<file path="src/rtl/pq_pkg.sv">
// Shared key-value type for the shift-register priority queue and its controller.
package pq_pkg;

  localparam int unsigned KEY_W = 8;
  localparam int unsigned VAL_W = 8;

  typedef struct packed {
    logic [KEY_W-1:0] key;
    logic [VAL_W-1:0] val;
  } kv_t;

  // Largest key marks an empty slot so it always sorts behind real entries.
  localparam kv_t KV_EMPTY = '{key: '1, val: '0};

endpackage

</file>
<file path="src/rtl/sr_pq_ctrl_if.sv">
// Requester-side push/pop/flush handshake of the priority-queue controller.
interface sr_pq_ctrl_if;

  logic          push_valid;
  logic          push_ready;
  pq_pkg::kv_t   push_kv;
  logic          pop_valid;
  logic          pop_ready;
  pq_pkg::kv_t   pop_kv;
  logic          pop_kv_valid;
  logic          flush;

  modport master (
    output push_valid, push_kv, pop_valid, flush,
    input  push_ready, pop_ready, pop_kv, pop_kv_valid
  );

  modport slave (
    input  push_valid, push_kv, pop_valid, flush,
    output push_ready, pop_ready, pop_kv, pop_kv_valid
  );

endinterface

</file>
<file path="src/rtl/sr_pq_ctrl.sv">
// Controller for a shift-register priority queue: push/pop handshake, min bypass,
// occupancy tracking and a flush sequencer that drains the array one entry per cycle.
module sr_pq_ctrl
  import pq_pkg::*;
#(
  parameter int unsigned DEPTH = 8,
  parameter int unsigned CW    = $clog2(DEPTH + 1)
) (
  input  logic           clk,
  input  logic           rst,
  sr_pq_ctrl_if.slave    req,
  output logic           pq_push,
  output logic           pq_pop,
  output kv_t            pq_kvi,
  input  kv_t            pq_head,
  output logic [CW-1:0]  count,
  output logic           full,
  output logic           empty,
  output logic           busy
);

  typedef enum logic [0:0] {StRun, StFlush} state_e;

  state_e        state_q, state_d;
  logic [CW-1:0] count_q, count_d;
  kv_t           pop_kv_q, pop_kv_d;
  logic          pop_kv_valid_q, pop_kv_valid_d;

  logic push_acc, pop_acc, bypass;

  always_comb begin
    full  = (count_q == CW'(DEPTH));
    empty = (count_q == '0);
    busy  = (state_q == StFlush);

    pq_kvi         = req.push_kv;
    req.pop_ready  = 1'b0;
    req.push_ready = 1'b0;
    pq_push        = 1'b0;
    pq_pop         = 1'b0;
    push_acc       = 1'b0;
    pop_acc        = 1'b0;
    bypass         = 1'b0;
    state_d        = state_q;
    count_d        = count_q;
    pop_kv_d       = pop_kv_q;
    pop_kv_valid_d = 1'b0;

    unique case (state_q)
      StRun: begin
        req.pop_ready  = !empty && !req.flush;
        req.push_ready = !req.flush && (!full || (req.pop_valid && req.pop_ready));
        push_acc = req.push_valid && req.push_ready;
        pop_acc  = req.pop_valid && req.pop_ready;
        // A new key below the current head goes straight back out; the array is untouched.
        bypass   = push_acc && pop_acc && (req.push_kv.key < pq_head.key);
        pq_push  = push_acc && !bypass;
        pq_pop   = pop_acc && !bypass;

        if (push_acc && !pop_acc) begin
          count_d = count_q + CW'(1);
        end else if (pop_acc && !push_acc) begin
          count_d = count_q - CW'(1);
        end

        if (pop_acc) begin
          pop_kv_d       = bypass ? req.push_kv : pq_head;
          pop_kv_valid_d = 1'b1;
        end

        if (req.flush) begin
          state_d = StFlush;
        end
      end
      StFlush: begin
        if (!empty) begin
          pq_pop  = 1'b1;
          count_d = count_q - CW'(1);
        end else begin
          state_d = StRun;
        end
      end
      default: state_d = StRun;
    endcase
  end

  always_ff @(posedge clk or posedge rst) begin
    if (rst) begin
      state_q        <= StRun;
      count_q        <= '0;
      pop_kv_q       <= KV_EMPTY;
      pop_kv_valid_q <= 1'b0;
    end else begin
      state_q        <= state_d;
      count_q        <= count_d;
      pop_kv_q       <= pop_kv_d;
      pop_kv_valid_q <= pop_kv_valid_d;
    end
  end

  assign count            = count_q;
  assign req.pop_kv       = pop_kv_q;
  assign req.pop_kv_valid = pop_kv_valid_q;

endmodule

</file>
<file path="src/flat_wrapper.sv">
// flat-port wrapper written by rule: the top's interface ports become plain ports
module sr_pq_ctrl_flat import pq_pkg::*;
#(
  parameter int unsigned DEPTH = 8,
  parameter int unsigned CW    = $clog2(DEPTH + 1)
)
  (clk, rst, pq_push, pq_pop, pq_kvi, pq_head, count, full, empty, busy, req_push_valid, req_push_kv, req_pop_valid, req_flush, req_push_ready, req_pop_ready, req_pop_kv, req_pop_kv_valid);
  sr_pq_ctrl_if req_i ();
  input  logic clk;
  input  logic rst;
  output logic pq_push;
  output logic pq_pop;
  output kv_t pq_kvi;
  input  kv_t pq_head;
  output logic [CW-1:0] count;
  output logic full;
  output logic empty;
  output logic busy;
  input wire logic [$bits(req_i.push_valid)-1:0] req_push_valid;
  input wire logic [$bits(req_i.push_kv)-1:0] req_push_kv;
  input wire logic [$bits(req_i.pop_valid)-1:0] req_pop_valid;
  input wire logic [$bits(req_i.flush)-1:0] req_flush;
  output wire logic [$bits(req_i.push_ready)-1:0] req_push_ready;
  output wire logic [$bits(req_i.pop_ready)-1:0] req_pop_ready;
  output wire logic [$bits(req_i.pop_kv)-1:0] req_pop_kv;
  output wire logic [$bits(req_i.pop_kv_valid)-1:0] req_pop_kv_valid;
  assign req_i.push_valid = req_push_valid;
  assign req_i.push_kv = req_push_kv;
  assign req_i.pop_valid = req_pop_valid;
  assign req_i.flush = req_flush;
  assign req_push_ready = req_i.push_ready;
  assign req_pop_ready = req_i.pop_ready;
  assign req_pop_kv = req_i.pop_kv;
  assign req_pop_kv_valid = req_i.pop_kv_valid;
  sr_pq_ctrl #(.DEPTH(DEPTH), .CW(CW)) u_core (.clk(clk), .rst(rst), .req(req_i), .pq_push(pq_push), .pq_pop(pq_pop), .pq_kvi(pq_kvi), .pq_head(pq_head), .count(count), .full(full), .empty(empty), .busy(busy));
endmodule
</file>
<file path="config.mk">
export PLATFORM = asap7
export DESIGN_NAME = sr_pq_ctrl_flat
export DESIGN_NICKNAME = d
export VERILOG_FILES = /design/src/rtl/pq_pkg.sv /design/src/rtl/sr_pq_ctrl_if.sv /design/src/rtl/sr_pq_ctrl.sv /design/src/flat_wrapper.sv
export SDC_FILE = /design/constraint.sdc
export NUM_CORES = 1
export LEC_CHECK = 0
export ABC_AREA = 1
export BUFFER_PORTS_ARGS = -buffer_cell BUFx2_ASAP7_75t_R
export CAP_MARGIN = 20
export CORE_UTILIZATION = 51
export CORNER = TC
export CTS_CLUSTER_DIAMETER = 30
export CTS_CLUSTER_SIZE = 24
export DETAILED_ROUTE_END_ITERATION = 8
export GPL_TIMING_DRIVEN = 0
export PLACE_DENSITY_LB_ADDON = 0.15
export SYNTH_ARGS = -nofsm -noshare
export SYNTH_HDL_FRONTEND = slang
export SYNTH_SLANG_ARGS = --single-unit
</file>
<file path="constraint.sdc">
# times in ps, capacitances in fF
create_clock -name clk -period 433 [get_ports clk]
set_input_delay 86.6 -clock clk [delete_from_list [all_inputs] [get_ports clk]]
set_output_delay 86.6 -clock clk [all_outputs]
set_load 0.5 [all_outputs]
</file>
==> qor.yml, run 1 <==
slew_violations: 0
clk_latency_ps: 47
worstPathArrival_ps: 334
dieHeight_um: 9.29
avgViaCountPerCell: 5.39
grt_remaining_overflow: 0
clk_pin_slew_ps: 36
design_area_um2: 36.4
end_kind: "output pin"
drt-total-wl_um: 542
hold_buffers: 0
r2r-end: "u_core.count[2]$_DFFE_PP0P_"
r2r_cells: 9
min_period_ps: 421
drt.antenna.violating_nets: 0
fin_nets: 374
grt_pass1_vias: 2108
fin_crit_sh_pct: 97.2
setup_viol: 0
place_hpwl_um: 449
fin_util_pct: 71.6
nFillCells: 315
core_area_um2: 50.8
io_pins: 81
required_ps: 346
hold_ws_ps: 54.6
synth_seq_area_share_pct: 30.8
path_max_fanout: 10
max-vdd-ir-drop_uv: 2490
cts.sinks: 22
fmax_mhz: 2380
route.detailed.drc: 0
multi_input_area_um2: 15.1
ys_warn_count: 1
yosysUniqueCellTypes: 25
r2r_start: "u_core.count[2]$_DFFE_PP0P_"
cp-start-kind: "flip-flop"
numCtsBuffers: 3
wire_per_inst_um: 1.40
dpl.cell_count: 375
dr.pass1.iters: 2
cts-root-buf: "BUFx2"
rows: 26
dieArea_um2: 86.3
cts_tree: "done"
maxCapViolations: 0
place_area_um2: 35.4
cts-resized-gates: 0
gp_congestion: 0.518
syn_area_um2: 27.1
tightest_slew_ps: 212
whs_path_depth: 3
p_leak_nw: 25.9
crit_type: "flip-flop to output pin"
min_to: "u_core.req.pop_kv[7]$_DFFE_PP0P_"
portBuffers: 80
relSlewSlack_pct: 33.8
rsz0062_at_grt: "false"
hold_viol: 0
postSynthCellCount: 222
synth-seq-cells: 22
fp.dieW_um: 9.29
clock_skew_ps: 3.79
n_antenna_cell: 0
finalSetupTns_ps: 0
grt_pass1_wl_um: 903
rrSetupSlack_ps: 122
initial_core_util_pct: 53.3
cts_buffer_depth: 2
drive_gt1_share_pct: 41.2
grt.total_usage_pct: 7.99
power.density_nw_per_um2: 10800
layoutNonFillerInstCount: 387
area_growth_pct: 34.2
num_vias: 2084
run_status: "finished, final reports clean"
min_from: "pq_head[7]"
seqCellArea_um2: 8.34
grt_max_degree: 23
drt_iter0_drc: 29
htree_levels: 1
hold_path.class: "primary input to flip-flop"
synth.avg_cell_area_um2: 0.122
[layout by cell type (no fill, tap or decap), drive strengths merged]
cell,count
AO21,2
TIEHI,22
OAI22,1
NOR3,1
XOR2,5
INV,37
AOI21,23
OR2,1
OAI21,27
BUF,113
NAND2,34
NOR2,35
DFFASRHQN,22
AND2,5
MAJ,1
XNOR2,6
[metrics by stage]
| step | setup WS, ps | power [W] |
|---|---|---|
| after floorplan | 74.6 | 0.000289 |
| after global routing | 1.70 | 0.000408 |
| after CTS | 1.38 | 0.000379 |
| final | 12.2 | 0.000391 |
| after detailed placement | 28.1 | 0.000353 |
| after global placement | 29.6 | 0.000350 |
[state kept, by name (all words and copies together) (netlist names)]
| name | flops |
|---|---|
| u_core.req.pop_kv | 16 |
| u_core.busy | 1 |
| u_core.count | 4 |
| u_core.req.pop_kv_valid | 1 |
[cells by family after synthesis]
| logic type | Yosys count | share of synthesized area [%] |
|---|---|---|
| xor gates and xnor gates | 11 | 6.51 |
| AOI/OAI and AO/OA | 53 | 22.7 |
| other | 1 | 0.161 |
| buffers and inverters | 58 | 13.2 |
| DFF | 22 | 30.8 |
| adders and majority gates | 1 | 0.484 |
| and+or+nand+nor | 76 | 26.1 |
[cell usage after synthesis]
cell | n | area [um^2]
AO21x1 | 2 | 0.175
NAND2x1 | 30 | 2.62
INVx4 | 1 | 0.0875
OAI21x1 | 27 | 3.15
INVx2 | 1 | 0.0583
XNOR2x2 | 6 | 0.962
TIEHIx1 | 1 | 0.0437
BUFx12f | 1 | 0.262
BUFx6f | 2 | 0.292
NOR2x2 | 1 | 0.146
NAND2x2 | 4 | 0.583
BUFx4 | 1 | 0.102
INVx1 | 35 | 1.53
XOR2x2 | 5 | 0.802
OAI22x1 | 1 | 0.146
AOI21x1 | 23 | 2.68
NOR3x1 | 1 | 0.160
BUFx2 | 16 | 1.17
NOR2x1 | 34 | 2.97
AND2x2 | 4 | 0.350
OR2x2 | 1 | 0.0875
DFFASRHQNx1 | 22 | 8.34
BUFx3 | 1 | 0.0875
MAJx2 | 1 | 0.131
AND2x4 | 1 | 0.146
[per-layer routing]
metal / vias up / GRT usage [%] / routed length [um]
M3: 115 / 15.3 / 254
M5: 0 / 4.50 / 48
M4: 53 / 2.77 / 45
M6: 0 / 0 / 0
M2: 1049 / 16.7 / 193
M1: 867 / - / -
M7: - / 0 / 0
[how the worst max path moves through the flow]
stage,start,end,depth (start not counted)
detailed placement,req_flush,pq_push,10
CTS,u_core.count[2]$_DFFE_PP0P_,pq_pop,9
global placement,req_flush,pq_pop,10
global route,u_core.count[1]$_DFFE_PP0P_,pq_pop,9
finish,u_core.count[0]$_DFFE_PP0P_,pq_pop,9
floorplan,u_core.count[1]$_DFFE_PP0P_,pq_push,8
[layout make-up]
type | instances | share of cell area [%]
buffer | 21 | 5.25
clock buffer | 3 | 0.601
inverter | 37 | 4.61
multi-input combinational | 141 | 41.6
sequential | 22 | 22.9
tap | 52 | 4.17
tie | 22 | 2.65
timing repair buffer | 89 | 18.2
[power by group]
part	leakage [nW]	switching, W	internal (W)
Combinational	21.8	0.000130	0.000120
Sequential	3.88	0.0000154	0.000102
Clock	0.205	0.0000172	0.00000727
[critical path: stages (launching register included)]
cell	delay (ps)
DFFASRHQNx1	77
NAND2x2	34
INVx4	14
AOI21x1	30
NAND2x2	15
NOR2x2	15
NAND2x2	26
BUFx12f	30
AO21x1	23
BUFx2	19
[what timing repair did]
item | in CTS | in global routing
pin swaps | 1 | 1
setup endpoints to repair | 3 | 2
setup buffers | 2 | 7
No activity file was read; power rests on OpenSTA's default activity.
==> run 2, diff against run 1 <==
--- a/config.mk
+++ b/config.mk
@@ -8,7 +8,7 @@
 export ABC_AREA = 1
 export BUFFER_PORTS_ARGS = -buffer_cell BUFx2_ASAP7_75t_R
 export CAP_MARGIN = 20
-export CORE_UTILIZATION = 51
+export CORE_UTILIZATION = 55
 export CORNER = TC
 export CTS_CLUSTER_DIAMETER = 30
 export CTS_CLUSTER_SIZE = 24
==> constraint.sdc (replaced) <==
# times in ps, capacitances in fF
create_clock -name clk -period 540 [get_ports clk]
set_input_delay 108 -clock clk [delete_from_list [all_inputs] [get_ports clk]]
set_output_delay 108 -clock clk [all_outputs]
set_load 0.5 [all_outputs]
==> qor.yml, run 2 (synthesis gave the netlist of run 1 again) <==
run_status: "finished, final reports clean"
final_common_cell: "BUFx2"
tightest_slew_ps: 214
numCtsBuffers: 3
fmax_mhz: 2090
path_max_fanout: 10
grt_util_m4_pct: 3.91
wl_m3_um: 231
n_antenna_cell: 0
io_pins: 81
seqCellArea_um2: 8.34
finalSetupTns_ps: 0
hold_ws_ps: 66.3
portBuffers: 80
dp_slack_ps: 93.6
cts.sinks: 22
grt.total_usage_pct: 8.49
maxCapViolations: 0
hold_viol: 0
grt_max_degree: 23
hold_path.class: "flip-flop to flip-flop"
p_switching_w: 0.000127
cts_buffer_depth: 2
cp-startpoint: "u_core.count[1]$_DFFE_PP0P_"
final_cell_mix: "BUFx2, INVx1, NOR2x1"
largest_reg_flops: 16
cp-start-kind: "flip-flop"
cts-root-buf: "BUFx2"
rrSetupSlack_ps: 214
worstPathArrival_ps: 371
hold_buffers: 0
fin_crit_sh_pct: 88.7
fin_nets: 365
multi_input_area_um2: 15.1
dieArea_um2: 81.3
htree_levels: 1
relSlewSlack_pct: 33.3
slew_violations: 0
clk_latency_ps: 48
cts_tree: "done"
fin_util_pct: 75.9
dieHeight_um: 9.02
switching_share_pct: 41.5
finalWorstSetupSlack_ps: 61.1
num_vias: 2060
pwr-share-comb_pct: 59.7
drive_gt1_share_pct: 39.8
cts-resized-gates: 0
drt-total-wl_um: 519
fp.dieW_um: 9.02
gp_congestion: 0.522
place_hpwl_um: 443
grt_remaining_overflow: 0
cts_setup_buffers: 0
crit_type: "flip-flop to output pin"
grt_pass1_vias: 2084
grt_use_m2_pct: 16.9
m2_length_um: 179
dr_wl_m4_um: 65
p_leak_nw: 25.1
min_period_ps: 479
power.density_nw_per_um2: 8570
p_clk_share_pct: 8.7
gr-max-usage-layer: "M2"
core_area_um2: 47.0
route.detailed.drc: 0
r2r_start: "u_core.count[1]$_DFFE_PP0P_"
grt_pass1_wl_um: 862
r2r-end: "u_core.req.pop_kv[8]$_DFFE_PP1P_"
r2r_cells: 9
drt.antenna.violating_nets: 0
max-vdd-ir-drop_uv: 1760
rsz0062_at_grt: "false"
dr.pass1.iters: 2
rows: 25
end_kind: "output pin"
seqPwrFrac_pct: 31.5
clk_pin_slew_ps: 37
crit_end: "pq_pop"
grtUsagem3_pct: 16.1
intPower_w: 0.000179
setup_viol: 0
drt_iter0_drc: 7
area_growth_pct: 31.8
wire_per_inst_um: 1.38
finalPower_w: 0.000306
initial_core_util_pct: 57.6
required_ps: 432
avgViaCountPerCell: 5.46
clock_skew_ps: 4.08
nFillCells: 283
## run 2: cell count changes in the layout (fill, tap and decap cells not counted)
cell / delta
BUFx3: -9
BUFx8: +1
## run 2: layout make-up
cell class	instances	share of cell area, %
Buffer	21	5.35
Clock buffer	4	1.10
Inverter	37	4.70
Multi-Input combinational cell	141	42.4
Sequential cell	22	23.4
Tap cell	50	4.08
Tie cell	22	2.70
Timing Repair Buffer	80	16.3
## run 2: worst min path at each step
stage	startpoint	endpoint	slack (ps)	cells past startpoint
final	u_core.count[1]$_DFFE_PP0P_	u_core.count[1]$_DFFE_PP0P_	66	1
after global routing	u_core.count[1]$_DFFE_PP0P_	u_core.count[1]$_DFFE_PP0P_	69	1
after CTS	u_core.count[1]$_DFFE_PP0P_	u_core.count[1]$_DFFE_PP0P_	67	1
after detailed placement	u_core.count[1]$_DFFE_PP0P_	u_core.count[1]$_DFFE_PP0P_	69	1
after global placement	u_core.count[1]$_DFFE_PP0P_	u_core.count[1]$_DFFE_PP0P_	69	1
after floorplan	u_core.count[1]$_DFFE_PP0P_	u_core.count[1]$_DFFE_PP0P_	66	1
## run 2: critical path, cell delays in order, from the launching register on
cell and delay [ps]:
DFFASRHQNx1 87, NAND2x2 37, INVx4 14, AOI21x1 47, NAND2x2 18, NOR2x2 17, NAND2x2 26, BUFx12f 30
AO21x1 23, BUFx2 19
## run 2: power by group through the flow
stage	Sequential (W)	Combinational (W)	Clock, W
CTS	0.0000965	0.000185	0.0000274
floorplan	0.0000966	0.000135	0
finish	0.0000964	0.000183	0.0000267
global placement	0.0000978	0.000183	0
detailed placement	0.0000983	0.000184	0
global route	0.0000976	0.000194	0.0000286
## run 2: layer usage
metal / up-vias / share of wire, %
M3: 125 / 45
M6: 0 / 0
M7: - / 0
M5: 0 / 8.1
M2: 1041 / 34
M1: 850 / -
M4: 44 / 13
## run 2: per-stage QoR
stage / instances / cell area [um^2]
after floorplan: 243 / 28.0
after global placement: 373 / 35.3
after detailed placement: 373 / 35.3
after CTS: 377 / 35.7
after global routing: 377 / 35.7
final: 377 / 35.7
==> run 3, diff against run 2 <==
--- a/config.mk
+++ b/config.mk
@@ -5,12 +5,10 @@
 export SDC_FILE = /design/constraint.sdc
 export NUM_CORES = 1
 export LEC_CHECK = 0
-export ABC_AREA = 1
 export BUFFER_PORTS_ARGS = -buffer_cell BUFx2_ASAP7_75t_R
 export CAP_MARGIN = 20
-export CORE_UTILIZATION = 55
+export CORE_UTILIZATION = 53
 export CORNER = TC
-export CTS_CLUSTER_DIAMETER = 30
 export CTS_CLUSTER_SIZE = 24
 export DETAILED_ROUTE_END_ITERATION = 8
 export GPL_TIMING_DRIVEN = 0
==> qor.yml, run 3 <==
dieHeight_um: 8.71
whs_path_depth: 2
rows: 24
place_hpwl_um: 429
drt.antenna.violating_nets: 0
fmax_mhz: 2000
r2r_cells: 9
grt_pass1_vias: 1932
cts_buffer_depth: 2
finalSetupTns_ps: 0
cts_tree: "done"
cts_setup_buffers: 0
dpl.cell_count: 344
slew_violations: 0
tightest_slew_ps: 217
crit_top_cell: "BUFx2"
cts-resized-gates: 0
avgViaCountPerCell: 5.79
setup_viol: 0
yosysMostFrequentCell: "INVx1"
clk_latency_ps: 50
yosysUniqueCellTypes: 28
crit_type: "primary input to output pin"
clk_pin_slew_ps: 42
dr.pass1.iters: 3
grt_remaining_overflow: 0
numCtsBuffers: 3
synth_seq_area_share_pct: 34.9
finalPower_w: 0.000273
pwr-share-comb_pct: 54.6
yosys.area.top_type: "DFFASRHQNx1"
hold_viol: 0
route.detailed.drc: 0
required_ps: 432
switching_share_pct: 33.9
ys_warn_count: 1
area_growth_pct: 35.4
drt-total-wl_um: 531
seqPwrFrac_pct: 37.1
maxCapViolations: 0
critPathMaxStageDelay_ps: 48
synthTopCellsByCount: "INVx1, DFFASRHQNx1, NAND2x1"
min_period_ps: 501
grt_pass1_wl_um: 843
portBuffers: 80
crit_chain: "BUFx2, XNOR2x1, OA211x2, AND2x2, OR5x1, BUFx6f, NOR2x1, BUFx3, OAI22x1, BUFx2"
grt.total_usage_pct: 8.53
syn_area_um2: 23.9
async_reset_ff_share_pct: 100
fin_crit_sh_pct: 92.8
end_kind: "output pin"
htree_levels: 1
fp.dieW_um: 8.71
final_cell_mix: "BUFx2, INVx1, DFFASRHQNx1, TIEHIx1, NAND2x1"
p_leak_nw: 25.4
initial_core_util_pct: 55.5
hold_ws_ps: 72.1
intPower_w: 0.000180
layoutNonFillerInstCount: 348
gp_congestion: 0.507
cts.sinks: 22
p_clk_share_pct: 8.3
final_common_cell: "BUFx2"
synth.avg_cell_area_um2: 0.122
core_area_um2: 43.0
path_max_fanout: 10
p_switching_w: 0.0000925
rsz0062_at_grt: "false"
n_antenna_cell: 0
dieArea_um2: 75.9
largest_reg_flops: 16
worstPathArrival_ps: 393
synthFlopType: "DFFASRHQNx1"
io_pins: 81
wire_per_inst_um: 1.53
run_status: "finished, final reports clean"
hold_buffers: 0
crit_cells: 10
grt_max_degree: 23
power.density_nw_per_um2: 8440
drt_iter0_drc: 44
crit_slowest_cell: "OR5x1"
synth-seq-cells: 22
cts-root-buf: "BUFx2"
max-vdd-ir-drop_uv: 1990
fin_util_pct: 75.1
num_vias: 2014
postSynthCellCount: 195
synth_area_leaders: "DFFASRHQNx1, OA211x2, OR4x1"
fin_nets: 338
cp_top_family: "buffers and inverters"
cp-start-kind: "primary input"
hold_path.class: "flip-flop to flip-flop"
drive_gt1_share_pct: 53.3
clock_skew_ps: 5.32
cp_num_buf_inv: 4
synth_top_area_share_pct: 34.9
relSlewSlack_pct: 32.1
-- run 3: worst reg2reg max path, delay by kind of cell, from the launching register on --
family          cells  stage delay (ps)
simple gates        4              122
compound gates      1               30
flops               1               87
buf+inv             4               93
-- run 3: through the flow --
| stage | setup slack, ps | instance area [um^2] |
|---|---|---|
| after floorplan | 107 | 24.8 |
| after global placement | 38.7 | 32.0 |
| after detailed placement | 39.2 | 32.0 |
| after CTS | 39.4 | 32.3 |
| after global routing | 27.2 | 32.3 |
| final | 39.1 | 32.3 |
-- run 3: power by group through the flow --
stage | clock [W] | combinational (W) | sequential [W]
floorplan | 0 | 0.000105 | 0.000101
global placement | 0 | 0.000148 | 0.000103
detailed placement | 0 | 0.000150 | 0.000103
CTS | 0.0000233 | 0.000150 | 0.000101
global route | 0.0000244 | 0.000156 | 0.000103
finish | 0.0000226 | 0.000149 | 0.000101
-- run 3: metal layers --
| metal | vias up | GRT usage [%] | part of all wire [%] | wire [um] |
|---|---|---|---|---|
| M5 | 0 | 4.47 | 8.1 | 43 |
| M2 | 1005 | 17.7 | 34 | 180 |
| M7 | - | 0 | 0 | 0 |
| M6 | 0 | 0 | 0 | 0 |
| M1 | 807 | - | - | - |
| M3 | 153 | 16.5 | 46 | 246 |
| M4 | 49 | 3.08 | 11 | 60 |
-- run 3: final cells by class --
class                   instances  area (um^2)
clock inverters                 1       0.0729
clock buffers                   3        0.219
flip-flops and latches         22         8.34
inverters                      37         1.62
well taps                      48         1.40
repair buffers                 80         5.83
multi-input cells             107         11.3
fillers                       276         10.7
tie cells                      22        0.962
plain buffers                  28         2.52
-- run 3: final timing paths --
path	from	endpoint	slack, ps
max	req_push_kv[15]	pq_pop	39
min	u_core.count[3]$_DFFE_PP0P_	u_core.count[3]$_DFFE_PP0P_	72
max reg2reg	u_core.count[1]$_DFFE_PP0P_	u_core.req.pop_kv[7]$_DFFE_PP0P_	192
min reg2reg	u_core.count[3]$_DFFE_PP0P_	u_core.count[3]$_DFFE_PP0P_	72
max in group asynchronous	rst	u_core.req.pop_kv[8]$_DFFE_PP1P_	346
min in group asynchronous	rst	u_core.req.pop_kv[1]$_DFFE_PP0P_	104
-- run 3: cells by family (layout without fill, tap and decap cells) --
family	count (synthesis)	count (layout)	synth area share, %
AND/OR/NAND/NOR	70	70	27.3
buffers and inverters	65	149	17.3
AO/OA/AOI/OAI	29	29	14.8
flip-flops	22	22	34.9
XOR/XNOR	7	7	4.89
adder cells (fa/ha/maj)	1	1	0.550
other	1	22	0.183
